==> config.mk <==
export PLATFORM = asap7
export DESIGN_NAME = cache_mem_ctrl
export DESIGN_NICKNAME = d
export VERILOG_FILES = /design/src/rtl/cache_pkg.sv /design/src/rtl/cache_line_array.sv /design/src/rtl/cache_mem_ctrl.sv
export SDC_FILE = /design/constraint.sdc
export NUM_CORES = 1
export LEC_CHECK = 0
export BUFFER_PORTS_ARGS = -buffer_cell BUFx3_ASAP7_75t_R
export CAP_MARGIN = 15
export CORE_UTILIZATION = 40
export CORNER = TC
export CTS_BUF_LIST = BUFx16f_ASAP7_75t_R
export DETAILED_ROUTE_END_ITERATION = 7
export GPL_TIMING_DRIVEN = 0
export SETUP_SLACK_MARGIN = 2.0
export SLEW_MARGIN = 0
export SYNTH_ARGS = -nofsm -noshare
export SYNTH_HDL_FRONTEND = slang
export SYNTH_SLANG_ARGS = --single-unit
==> constraint.sdc <==
# times in ps, capacitances in fF
create_clock -name cpu_clk -period 640 [get_ports cpu_clk]
set_clock_uncertainty 15 [all_clocks]
set_input_delay 0 -clock cpu_clk [delete_from_list [all_inputs] [get_ports cpu_clk]]
set_output_delay 0 -clock cpu_clk [all_outputs]
set_load 0.5 [all_outputs]
==> src/rtl/cache_pkg.sv <==
// Shared definitions for the direct-mapped write-back cache controller:
// default geometry and the controller state encoding.
package cache_pkg;

    localparam int unsigned ADDR_W  = 32;
    localparam int unsigned DATA_W  = 32;
    localparam int unsigned INDEX_W = 4;
    localparam int unsigned TAG_W   = ADDR_W - INDEX_W - 2;

    typedef enum logic [1:0] {
        IDLE = 2'd0,
        WB   = 2'd1,
        FILL = 2'd2,
        RESP = 2'd3
    } state_t;

endpackage

==> src/rtl/cache_line_array.sv <==
// Per-line valid/dirty/tag/data storage: combinational read port, one
// synchronous write port; only valid and dirty are cleared by reset.
module cache_line_array #(
    parameter int unsigned INDEX_W = cache_pkg::INDEX_W,
    parameter int unsigned TAG_W   = cache_pkg::TAG_W,
    parameter int unsigned DATA_W  = cache_pkg::DATA_W
) (
    input  logic               cpu_clk,
    input  logic               rst,
    input  logic [INDEX_W-1:0] rd_index,
    output logic               rd_valid_c,
    output logic               rd_dirty_c,
    output logic [TAG_W-1:0]   rd_tag_c,
    output logic [DATA_W-1:0]  rd_data_c,
    input  logic               wr_en,
    input  logic [INDEX_W-1:0] wr_index,
    input  logic [TAG_W-1:0]   wr_tag,
    input  logic [DATA_W-1:0]  wr_data,
    input  logic               wr_dirty
);

    localparam int unsigned LINES = 1 << INDEX_W;

    logic [LINES-1:0]  valid_bits;
    logic [LINES-1:0]  dirty_bits;
    logic [TAG_W-1:0]  tag_mem  [LINES];
    logic [DATA_W-1:0] data_mem [LINES];

    assign rd_valid_c = valid_bits[rd_index];
    assign rd_dirty_c = dirty_bits[rd_index];
    assign rd_tag_c   = tag_mem[rd_index];
    assign rd_data_c  = data_mem[rd_index];

    // Line state bits: reset drops every line, dirty contents included.
    always_ff @(posedge cpu_clk or posedge rst) begin
        if (rst) begin
            valid_bits <= '0;
            dirty_bits <= '0;
        end else if (wr_en) begin
            valid_bits[wr_index] <= 1'b1;
            dirty_bits[wr_index] <= wr_dirty;
        end
    end

    always_ff @(posedge cpu_clk) begin
        if (wr_en) begin
            tag_mem[wr_index]  <= wr_tag;
            data_mem[wr_index] <= wr_data;
        end
    end

endmodule

==> src/rtl/cache_mem_ctrl.sv <==
// Direct-mapped, write-back, write-allocate cache controller; initiator on
// the cache-to-BRAM request/completion handshake.
module cache_mem_ctrl #(
    parameter int unsigned ADDR_W  = cache_pkg::ADDR_W,
    parameter int unsigned DATA_W  = cache_pkg::DATA_W,
    parameter int unsigned INDEX_W = cache_pkg::INDEX_W
) (
    input  logic              cpu_clk,
    input  logic              rst,
    input  logic              cpu_req,
    input  logic              cpu_we,
    input  logic [ADDR_W-1:0] cpu_addr,
    input  logic [DATA_W-1:0] cpu_wdata,
    output logic [DATA_W-1:0] cpu_rdata,
    output logic              cpu_ready,
    output logic              cache_ram_valid,
    output logic              ram_we,
    output logic [ADDR_W-1:0] ram_addr,
    output logic [DATA_W-1:0] ram_wdata,
    input  logic              bram_valid,
    input  logic [DATA_W-1:0] ram_rdata
);

    import cache_pkg::*;

    localparam int unsigned LTAG_W = ADDR_W - INDEX_W - 2;

    state_t state;
    state_t state_n;

    logic [INDEX_W-1:0] index;
    logic [LTAG_W-1:0]  tag;
    logic               addr_lsb_unused;

    logic               line_valid_c;
    logic               line_dirty_c;
    logic [LTAG_W-1:0]  line_tag_c;
    logic [DATA_W-1:0]  line_data_c;
    logic               hit_c;
    logic [ADDR_W-1:0]  fill_addr_c;
    logic [ADDR_W-1:0]  victim_addr_c;

    logic               wr_en_c;
    logic [DATA_W-1:0]  wr_data_c;
    logic               wr_dirty_c;

    logic               cpu_ready_n;
    logic               ram_valid_n;
    logic               ram_we_n;
    logic [ADDR_W-1:0]  ram_addr_n;
    logic [DATA_W-1:0]  ram_wdata_n;
    logic [DATA_W-1:0]  cpu_rdata_n;

    assign index           = cpu_addr[INDEX_W+1:2];
    assign tag             = cpu_addr[ADDR_W-1:INDEX_W+2];
    assign addr_lsb_unused = ^cpu_addr[1:0];

    assign hit_c         = line_valid_c && (line_tag_c == tag);
    assign fill_addr_c   = {tag, index, 2'b00};
    assign victim_addr_c = {line_tag_c, index, 2'b00};

    cache_line_array #(
        .INDEX_W (INDEX_W),
        .TAG_W   (LTAG_W),
        .DATA_W  (DATA_W)
    ) u_lines (
        .cpu_clk    (cpu_clk),
        .rst        (rst),
        .rd_index   (index),
        .rd_valid_c (line_valid_c),
        .rd_dirty_c (line_dirty_c),
        .rd_tag_c   (line_tag_c),
        .rd_data_c  (line_data_c),
        .wr_en      (wr_en_c),
        .wr_index   (index),
        .wr_tag     (tag),
        .wr_data    (wr_data_c),
        .wr_dirty   (wr_dirty_c)
    );

    // State register and registered outputs.
    always_ff @(posedge cpu_clk or posedge rst) begin
        if (rst) begin
            state           <= IDLE;
            cpu_ready       <= 1'b0;
            cache_ram_valid <= 1'b0;
            ram_we          <= 1'b0;
            ram_addr        <= '0;
            ram_wdata       <= '0;
            cpu_rdata       <= '0;
        end else begin
            state           <= state_n;
            cpu_ready       <= cpu_ready_n;
            cache_ram_valid <= ram_valid_n;
            ram_we          <= ram_we_n;
            ram_addr        <= ram_addr_n;
            ram_wdata       <= ram_wdata_n;
            cpu_rdata       <= cpu_rdata_n;
        end
    end

    // Next state, next outputs and line writes; BRAM request fields hold
    // their value until the next request is launched.
    always_comb begin
        state_n     = state;
        cpu_ready_n = 1'b0;
        ram_valid_n = 1'b0;
        ram_we_n    = ram_we;
        ram_addr_n  = ram_addr;
        ram_wdata_n = ram_wdata;
        cpu_rdata_n = cpu_rdata;
        wr_en_c     = 1'b0;
        wr_data_c   = cpu_wdata;
        wr_dirty_c  = 1'b1;

        case (state)
            IDLE: begin
                if (cpu_req) begin
                    if (hit_c) begin
                        wr_en_c     = cpu_we;
                        cpu_ready_n = 1'b1;
                        state_n     = RESP;
                        if (!cpu_we) begin
                            cpu_rdata_n = line_data_c;
                        end
                    end else begin
                        ram_valid_n = 1'b1;
                        if (line_valid_c && line_dirty_c) begin
                            ram_we_n    = 1'b1;
                            ram_addr_n  = victim_addr_c;
                            ram_wdata_n = line_data_c;
                            state_n     = WB;
                        end else begin
                            ram_we_n    = 1'b0;
                            ram_addr_n  = fill_addr_c;
                            state_n     = FILL;
                        end
                    end
                end
            end
            WB: begin
                if (bram_valid) begin
                    ram_valid_n = 1'b1;
                    ram_we_n    = 1'b0;
                    ram_addr_n  = fill_addr_c;
                    state_n     = FILL;
                end
            end
            FILL: begin
                if (bram_valid) begin
                    // Store misses allocate the line with the CPU data, already dirty.
                    wr_en_c     = 1'b1;
                    wr_data_c   = cpu_we ? cpu_wdata : ram_rdata;
                    wr_dirty_c  = cpu_we;
                    cpu_ready_n = 1'b1;
                    state_n     = RESP;
                    if (!cpu_we) begin
                        cpu_rdata_n = ram_rdata;
                    end
                end
            end
            RESP: begin
                state_n = IDLE;
            end
            default: begin
                state_n = IDLE;
            end
        endcase
    end

endmodule

==> run_results.csv, run 1 <==
group,metric,value,unit
grt,grtUsagem4,8.45,%
pwr,netSwitchingFraction,33.6,%
sta,finalHoldViolCount,0,
clocking,path_clk_slew,20,ps
final_layout,final_layout_size_suffix_gt1_share,30.2,%
drt,num_vias,67500,
critical_path,path_delay_family,"simple AND/OR/NAND/NOR gates",
clocking,cts_buffer_depth,3,
floorplan,die_h,46.8,um
place,post-place-ws,26.6,ps
sta,finalMaxSlewViolations,0,
sta,min_period,560,ps
grt,grt_pass1_wl,39800,um
final_layout,nets,7239,
worst_hold_path,hp-class,"input pin to flop",
drt,vias_per_cell,8.88,
grt,grt_max_degree,53,
pwr,internal-power,5840,uW
pwr,comb_power_share,34.6,%
pwr,clkPwrFrac,16.9,%
floorplan,num_io_pins,200,
place,dp_hpwl,21900,um
final_layout,synthToLayoutAreaGrowth,10.9,%
drt,drt-pass1-iter-count,5,
sta,finalCritPeriodShare,87.5,%
sta,setup_viol,0,
critical_path,start_kind,"flop",
critical_path,cp_data_arrival_time,629,ps
grt,grt_pass1_vias,55100,
pwr,pwr-share-seq,48.5,%
place,gp_congestion,0.660,
critical_path,crit_top_cell,"BUFx6f",
sta,relSlewSlack,52.4,%
floorplan,core-area,1990,um^2
drt,final_antenna_net_count,0,
sta,worstMarginPinSlew,152,ps
drt,wl_per_cell,3.90,um
pwr,static-leakage-power,0.785,uW
job,max_cap_viol_count,0,
clocking,numClockSinks,1059,
grt,busiest_layer,"M2",
synth,yosysSeqAreaShare,39.8,%
clocking,cts_root_buffer,"BUFx16f",
floorplan,dieArea,2190,um^2
sta,setup_slack,80.2,ps
clocking,clk_latency,99,ps
critical_path,worstSetupEndpointType,"flop",
final_layout,n_antenna_cell,0,
critical_path,worstSetupPathType,"flop to flop",
floorplan,rows,165,
sta,fmax,1790,MHz
drt,drc_errors,0,
floorplan,dieWidth,46.8,um
pwr,ir_worst_vdd,3.62,mV
grt,global_route.usage.total,15.5,%
synth,synth_area,804,um^2
critical_path,worst-path-buf-inv,3,
sta,rsz0062_at_grt,"false",
synth,synthFlopType,"DFFHQNx1",
synth,yosys_warnings,1,
floorplan,start_util,40.3,%
clocking,cts_tree,"built",
synth,avgSynthCellArea,0.126,um^2
drt,dr.first_iter.drc_count,1744,
drt,routed_wl,29600,um
outcome,status,"finished clean",
grt,grt_use_m3,28.6,%
critical_path,slowest_delay,66,ps
critical_path,slowest_stage,"DFFHQNx1",
grt,overflow,0,
critical_path,cp.required,709,ps
pwr,p_per_area,9880,nW/um^2
critical_path,crit_chain,"NAND2x1 -> OA211x2 -> OR3x1 -> AND4x1 -> OR5x1 -> AOI211x1 -> AND5x2 -> AO21x2 -> BUFx12f -> BUFx6f -> BUFx6f -> AND3x1 -> AOI21x1",
sta,setup_tns,0,ps
synth,yosys_register_bits,1059,
clocking,htreeDepth,2,
synth,netlist_instances,6376,
grt,grtUsagem2,36.9,%
critical_path,critPathMaxFanout,10,
clocking,cts-buffers-inserted,57,
clocking,cts_setup_buffers,0,
synth,ys_types,43,
synth,synthArstFlopShare,12.4,%
place,port_buffers,182,
pwr,p_switching,2960,uW
-- repair_timing --
item,4_1_cts,5_1_grt
endpoints found under the hold margin,1120,0
hold buffers,388,0
gates resized for setup,0,0
-- synthesized netlist by cell type (9+ instances only) --
library cell  number  share of area, %
BUFx3             36              0.39
DFFHQNx1         928                34
AND3x1          1052                11
AND2x2            35              0.38
AND4x1            14              0.18
NOR2x1           143               1.6
OR3x1            232               2.5
OA211x2          503               7.3
BUFx6f            39              0.71
OR2x2              9             0.098
NAND2x1          507               5.5
BUFx4f            72               1.0
OA33x2            14              0.25
NAND2x2           14              0.25
BUFx12f           10              0.33
NAND3x1           28              0.56
DFFASRHQNx1      131               6.2
AO21x1           329               3.6
OAI21x1           30              0.44
AO21x2           101               1.3
OA21x2           144               1.8
AOI21x1          764                11
BUFx2            498               4.5
OR4x1             15              0.19
INVx1            670               3.6
-- cell families (layout without fill, tap and decap cells) --
kind of cell / after synthesis / count (layout) / synth area share [%]
and+or+nand+nor: 2058 / 2058 / 22.9
AOI/OAI and AO/OA: 1921 / 1921 / 26.5
buffers and inverters: 1327 / 2007 / 10.6
DFF: 1059 / 1059 / 39.8
xor gates and xnor gates: 9 / 9 / 0.180
other: 2 / 133 / 0.0109
-- tightest hold or removal path: stages --
cell and delay, ps:
BUFx2 15, BUFx3 16, BUFx2 18, AOI21x1 20
BUFx2 33, AND3x1 29, AOI21x1 8
-- per-layer routing --
layer | vias up | wire [um] | share of wire (%)
M1 | 23100 | - | -
M5 | 47 | 680 | 2.3
M4 | 550 | 5370 | 18
M3 | 6202 | 12900 | 44
M7 | - | 6 | 0.020
M2 | 37600 | 10600 | 36
M6 | 4 | 64 | 0.22
-- power by group through the flow --
stage / logic [uW] / registers (uW) / clock network (uW)
6_report: 3040 / 4270 / 1490
5_1_grt: 3160 / 4320 / 1530
4_1_cts: 2990 / 4270 / 1480
3_5_place_dp: 2880 / 4350 / 0
3_3_place_gp: 2850 / 4340 / 0
2_1_floorplan: 2310 / 4270 / 0
-- metrics by stage --
step / std cells / total power [uW] / hold WS, ps / instance area, um^2 / utilization, %
after floorplan: 6507 / 6580 / 8.33 / 810 / -
after global placement: 7102 / 7190 / 30.3 / 838 / 42.0
after detailed placement: 7104 / 7220 / 2.86 / 839 / 42.1
after CTS: 7600 / 8740 / 0.000916 / 891 / 44.7
after global routing: 7600 / 9010 / 12.2 / 891 / 44.7
final: 7600 / 8810 / 12.8 / 891 / 44.7
-- final cells by class --
| type | count | area [um^2] |
|---|---|---|
| multi-input cells | 3988 | 398 |
| clock inverters | 41 | 3.03 |
| repair buffers | 572 | 45.1 |
| well taps | 413 | 12.0 |
| plain buffers | 655 | 56.2 |
| inverters | 672 | 29.5 |
| clock buffers | 67 | 21.5 |
| flip-flops and latches | 1059 | 320 |
| tie cells | 133 | 5.82 |
| fillers | 10100 | 1100 |
-- registers in the layout, indices dropped and copies added (netlist names), 2 cells and up --
signal / flops
u_lines.tag_mem: 416
ram_addr: 30
u_lines.valid_bits: 16
u_lines.dirty_bits: 16
state: 2
u_lines.data_mem: 512
cpu_rdata: 32
ram_wdata: 32
-- worst paths after layout --
check                                             start                  endpoint  slack, ps  cells after the start
worst max-delay path            u_lines.tag_mem[15][13]   u_lines.data_mem[15][7]         80                     13
worst min-delay path                      cpu_wdata[17]  u_lines.data_mem[13][17]         13                      7
worst max register to register  u_lines.tag_mem[15][13]   u_lines.data_mem[15][7]         80                     13
worst min register to register  u_lines.data_mem[9][29]   u_lines.data_mem[9][29]         37                      1
max in group asynchronous                           rst     u_lines.valid_bits[8]        413                     10
min in group asynchronous                           rst              ram_addr[13]         17                      8
-- layout by cell type (no fill, tap or decap), types with 143 or more instances in the layout --
| cell | count |
|---|---|
| OR3x1 | 232 |
| AOI21x1 | 764 |
| OA211x2 | 503 |
| BUFx3 | 218 |
| OA21x2 | 144 |
| NOR2x1 | 143 |
| AND3x1 | 1052 |
| NAND2x1 | 507 |
| INVx1 | 674 |
| DFFHQNx1 | 928 |
| BUFx2 | 886 |
| AO21x1 | 329 |
(Power assumes the default switching activity.)
==> run 2, diff against run 1 <==
--- a/config.mk
+++ b/config.mk
@@ -7,11 +7,14 @@
 export LEC_CHECK = 0
 export BUFFER_PORTS_ARGS = -buffer_cell BUFx3_ASAP7_75t_R
 export CAP_MARGIN = 15
+export CELL_PAD_IN_SITES_DETAIL_PLACEMENT = 2
+export CELL_PAD_IN_SITES_GLOBAL_PLACEMENT = 2
 export CORE_UTILIZATION = 40
 export CORNER = TC
 export CTS_BUF_LIST = BUFx16f_ASAP7_75t_R
 export DETAILED_ROUTE_END_ITERATION = 7
 export GPL_TIMING_DRIVEN = 0
+export PLACE_DENSITY_LB_ADDON = 0.1
 export SETUP_SLACK_MARGIN = 2.0
 export SLEW_MARGIN = 0
 export SYNTH_ARGS = -nofsm -noshare
==> run 2 against run 1 <==
  * Maximum frequency down 1.6%
  * Sequential share of layout area about the same
  * Die area unchanged
  * First-iteration DRC count down 2.1%
  * Via count up 3.0%
  * Non-clock buffer count up 3
  * Utilization about the same
  * Largest cell class unchanged
==> run_results.csv, run 2 (synthesis gave the netlist of run 1 again) <==
group,metric,value,unit
outcome,status,"finished clean",
place,place_area,839,um^2
grt,grt_pass1_vias,59900,
drt,dr.first_iter.drc_count,1707,
sta,finalHoldViolCount,0,
final_layout,top_regs,"u_lines.data_mem: 512 flops, u_lines.tag_mem: 416 flops",
drt,final_antenna_net_count,0,
place,gp_congestion,0.654,
sta,setup_slack,71.2,ps
floorplan,dieArea,2190,um^2
clocking,holdBufCountCts,390,
critical_path,crit_chain,"NAND2x1 -> OA211x2 -> OR3x1 -> OA211x2 -> OR5x1 -> AOI211x1 -> AND5x2 -> AO21x2 -> BUFx12f -> BUFx12f -> BUFx4f -> AND3x1 -> AOI21x1",
floorplan,die_h,46.8,um
clocking,path_clk_slew,23,ps
worst_hold_path,hp-start,"cpu_wdata[16]",
grt,overflow,0,
drt,drt-pass1-iter-count,6,
drt,routed-wl-m3,15000,um
critical_path,reg2reg_from,"u_lines.tag_mem[7][22]",
sta,fmax,1760,MHz
final_layout,mostFrequentLayoutCells,"AND3x1 (1,052), DFFHQNx1 (928), BUFx2 (888), AOI21x1 (764), INVx1 (680)",
drt,wl_per_cell,4.48,um
clocking,htreeDepth,2,
place,port_buffers,182,
clocking,cts_tree,"built",
critical_path,worstSetupPathType,"flop to flop",
floorplan,rows,165,
critical_path,slowest_stage,"DFFHQNx1",
drt,routed-wl-m4,5440,um
drt,num_vias,69500,
clocking,cts_root_buffer,"BUFx16f",
floorplan,start_util,40.3,%
clocking,cts_buffer_depth,3,
drt,routed_wl,34100,um
sta,min_period,569,ps
grt,global_route.usage.total,17.9,%
clocking,clk_latency,104,ps
worst_hold_path,hp-class,"input pin to flop",
grt,grt_max_degree,49,
sta,rsz0062_at_grt,"false",
sta,setup_viol,0,
worst_hold_path,whs_endpoint,"u_lines.data_mem[15][16]",
critical_path,r2r_cells,13,
critical_path,cp.required,713,ps
critical_path,cp_data_arrival_time,642,ps
floorplan,core-area,1990,um^2
final_layout,final_layout_size_suffix_gt1_share,30.1,%
clocking,cts-buffers-inserted,61,
sta,finalMaxSlewViolations,0,
clocking,numClockSinks,1059,
final_layout,n_fill_cell,12800,
drt,vias_per_cell,9.14,
grt,grt_pass1_wl,45400,um
sta,relSlewSlack,56.9,%
final_layout,largest_reg_flops,512,
final_layout,nets,7246,
critical_path,worstSetupEndpointType,"flop",
sta,worstMarginPinSlew,138,ps
critical_path,rrSetupSlack,71,ps
pwr,static-leakage-power,0.785,uW
floorplan,num_io_pins,200,
drt,m2_length,13200,um
sta,setup_tns,0,ps
pwr,p_per_area,9970,nW/um^2
place,post-place-ws,23.0,ps
final_layout,top_register,"u_lines.data_mem",
final_layout,n_antenna_cell,0,
final_layout,final_area,891,um^2
pwr,ir_worst_vdd,3.02,mV
critical_path,slowest_delay,62,ps
sta,finalCritPeriodShare,88.9,%
floorplan,dieWidth,46.8,um
critical_path,critPathMaxFanout,10,
final_layout,final_common_cell,"AND3x1",
final_layout,synthToLayoutAreaGrowth,10.9,%
place,dp_hpwl,24700,um
job,max_cap_viol_count,0,
worst_hold_path,min_path_cells,7,
critical_path,start_kind,"flop",
drt,drc_errors,0,
clocking,cts_resized,0,
critical_path,reg2reg_to,"u_lines.tag_mem[7][10]",
clocking,cts_setup_buffers,0,
-- run 2: final cells by class --
type	count	area, um^2	share of cell area (%)
Multi-Input combinational cell	3988	398	44.7
Sequential cell	1059	320	35.9
Buffer	655	56.2	6.30
Timing Repair Buffer	575	45.5	5.11
Inverter	672	29.5	3.31
Clock buffer	65	20.8	2.34
Tap cell	413	12.0	1.35
Tie cell	133	5.82	0.653
Clock inverter	48	3.16	0.355
-- run 2: how the worst max path moves through the flow --
| stage | start | endpoint | cells past startpoint |
|---|---|---|---|
| 2_1_floorplan | u_lines.tag_mem[6][22] | u_lines.dirty_bits[12] | 13 |
| 3_3_place_gp | cpu_addr[2] | u_lines.data_mem[15][6] | 15 |
| 3_5_place_dp | cpu_addr[2] | u_lines.data_mem[15][7] | 15 |
| 4_1_cts | u_lines.tag_mem[7][22] | u_lines.data_mem[15][6] | 13 |
| 5_1_grt | u_lines.tag_mem[2][16] | u_lines.tag_mem[6][20] | 13 |
| 6_report | u_lines.tag_mem[7][22] | u_lines.tag_mem[7][10] | 13 |
-- run 2: worst max-delay path: cells and delay by family (launching register included) --
family	cells	cell delay, ps
DFF	1	62
and+or+nand+nor	5	186
buffers and inverters	3	97
AOI/OAI and AO/OA	5	155
-- run 2: power by group --
group / total, uW / leakage [uW] / switching, uW / internal [uW]
logic: 3120 / 0.518 / 1620 / 1500
clock network: 1490 / 0.0363 / 767 / 720
registers: 4280 / 0.231 / 666 / 3610
-- run 2: metal layers --
layer / vias to the layer above / share of wire, % / track usage (%)
M3: 5522 / 44 / 33.4
M6: 0 / 0.14 / 0.154
M2: 40400 / 39 / 43.5
M4: 417 / 16 / 9.10
M5: 22 / 1.5 / 1.77
M1: 23200 / - / -
M7: - / 0 / 0
-- run 2: stage by stage --
step	power [uW]	utilization, %	cells	hold slack (ps)
after floorplan	6580	-	6507	8.33
after global placement	7230	42.0	7102	30.0
after detailed placement	7290	42.1	7105	-11.9
after CTS	8820	44.7	7608	0.281
after global routing	9100	44.7	7608	8.85
final	8890	44.7	7608	12.8
==> run 3, diff against run 2 <==
==> constraint.sdc (replaced) <==
# times in ps, capacitances in fF
create_clock -name cpu_clk -period 640 [get_ports cpu_clk]
set_clock_uncertainty 15 [all_clocks]
set_input_delay 64 -clock cpu_clk [delete_from_list [all_inputs] [get_ports cpu_clk]]
set_output_delay 64 -clock cpu_clk [all_outputs]
set_load 0.5 [all_outputs]
==> run 3 against run 2 <==
  * Non-clock buffer count fell by 346
  * First-iteration DRC count fell by 6.1%
  * Maximum frequency fell by 7.3%
  * Final area fell by 2.8%
  * Flip-flop and latch count did not move
  * Global-route usage fell by 1.0 points
  * Sequential power barely moved
  * Cell count fell by 4.5%
  * Highest routed layer unchanged
==> run_results.csv, run 3 (synthesis gave the netlist of run 1 again) <==
group,metric,value,unit
sta,rsz0062_at_grt,"false",
final_layout,mostFrequentLayoutCells,"AND3x1 (1,052), DFFHQNx1 (928), AOI21x1 (764), INVx1 (680), BUFx2 (542)",
final_layout,final_layout_size_suffix_gt1_share,26.6,%
clocking,holdBufCountCts,44,
clocking,cts_resized,0,
grt,grt_max_degree,49,
floorplan,num_io_pins,200,
sta,finalHoldViolCount,0,
final_layout,synthToLayoutAreaGrowth,7.73,%
pwr,internal-power,5760,uW
clocking,htreeDepth,2,
sta,worstMarginPinSlew,139,ps
critical_path,start_kind,"input pin",
grt,grt_pass1_vias,57400,
grt,overflow,0,
job,max_cap_viol_count,0,
place,dp_hpwl,24700,um
grt,grt_pass1_wl,42800,um
pwr,netSwitchingFraction,34.1,%
drt,routed_wl,32200,um
pwr,static-leakage-power,0.757,uW
floorplan,dieWidth,46.8,um
sta,finalMaxSlewViolations,0,
floorplan,start_util,40.3,%
pwr,ir_worst_vdd,3.01,mV
sta,setup_tns,0,ps
clocking,cts_setup_buffers,0,
floorplan,dieArea,2190,um^2
sta,relSlewSlack,56.7,%
worst_hold_path,hp-class,"input pin to flop",
sta,fmax,1630,MHz
clocking,cts_tree,"built",
outcome,status,"finished clean",
clocking,clk_latency,103,ps
critical_path,critPathMaxFanout,10,
final_layout,final_area,866,um^2
pwr,clkPwrFrac,17.0,%
place,place_area,839,um^2
floorplan,core-area,1990,um^2
sta,setup_viol,0,
drt,dr.first_iter.drc_count,1603,
sta,finalCritPeriodShare,95.9,%
clocking,path_clk_slew,15,ps
place,port_buffers,182,
drt,drt-pass1-iter-count,5,
critical_path,cp.required,708,ps
final_layout,final_common_cell,"AND3x1",
pwr,pwr-share-seq,48.9,%
drt,vias_per_cell,9.29,
critical_path,worstSetupPathType,"input pin to flop",
pwr,comb_power_share,34.1,%
final_layout,nets,6900,
clocking,cts_buffer_depth,3,
drt,num_vias,67500,
clocking,cts-buffers-inserted,61,
floorplan,die_h,46.8,um
clocking,cts_root_buffer,"BUFx16f",
final_layout,top_register,"u_lines.data_mem",
place,gp_congestion,0.654,
pwr,p_switching,2980,uW
floorplan,rows,165,
drt,final_antenna_net_count,0,
final_layout,largest_reg_flops,512,
sta,min_period,614,ps
drt,drc_errors,0,
pwr,p_per_area,10100,nW/um^2
clocking,numClockSinks,1059,
critical_path,cp_data_arrival_time,681,ps
final_layout,n_antenna_cell,0,
grt,global_route.usage.total,16.8,%
critical_path,worstSetupEndpointType,"flop",
final_layout,top_regs,"u_lines.data_mem: 512 flops, u_lines.tag_mem: 416 flops",
drt,wl_per_cell,4.43,um
[run 3: cell count changes in the layout (fill, tap and decap cells not counted), sizes merged]
cell / before / now
BUF: 1295 / 949
[run 3: layer usage]
layer / share of wire [%] / vias up / global-route usage [%] / wire length, um
M1: - / 22500 / - / -
M2: 40 / 39400 / 42.1 / 13000
M3: 44 / 5180 / 31.8 / 14300
M4: 14 / 396 / 6.91 / 4460
M5: 1.4 / 16 / 1.63 / 457
M6: 0.099 / 0 / 0.0981 / 32
M7: 0 / - / 0 / 0
[run 3: cell type report]
type	count	area [um^2]
flip-flops and latches	1059	320
well taps	413	12.0
tie cells	133	5.82
multi-input cells	3988	398
plain buffers	655	56.2
clock inverters	48	3.16
inverters	672	29.5
fillers	12600	1130
repair buffers	229	20.3
clock buffers	65	20.8
[run 3: path summary, 6_finish.rpt]
kind	to	depth (start not counted)	from	slack, ps
hold / removal	cpu_rdata[10]	5	ram_rdata[10]	16
min in group asynchronous	ram_addr[16]	6	rst	22
hold reg to reg	u_lines.data_mem[1][14]	1	u_lines.data_mem[1][14]	38
setup reg to reg	u_lines.tag_mem[8][21]	13	u_lines.tag_mem[7][22]	72
setup / recovery	u_lines.tag_mem[8][21]	15	cpu_addr[2]	26
max in group asynchronous	cpu_rdata[17]	7	rst	455
[run 3: power groups by stage]
stage	Clock (uW)	Sequential [uW]	Combinational, uW
floorplan	0	4270	2310
global placement	0	4340	2890
detailed placement	0	4350	2930
CTS	1480	4280	2950
global route	1540	4320	3110
finish	1480	4280	2980
[run 3: worst max-delay path, cell delays in order]
cell      delay (ps)
BUFx3             22
BUFx2             47
BUFx2             55
BUFx2             59
AOI211x1          37
OAI21x1           20
AND5x1            46
AND4x1            34
AND5x2            55
AO21x2            43
BUFx12f           29
BUFx12f           31
BUFx4f            36
AND3x1            32
AOI21x1           11
[run 3: metrics by stage]
stage / util (%) / worst slack, ps / power (uW) / hold WS (ps) / std cells
finish: 43.4 / 26.5 / 8740 / 16.2 / 7262
CTS: 43.4 / 61.8 / 8710 / 0.771 / 7262
floorplan: - / 116 / 6580 / 36.5 / 6507
global route: 43.4 / 33.6 / 8970 / 11.6 / 7262
global placement: 42.0 / -37.3 / 7230 / 37.5 / 7102
detailed placement: 42.1 / -41.0 / 7290 / 38.2 / 7105
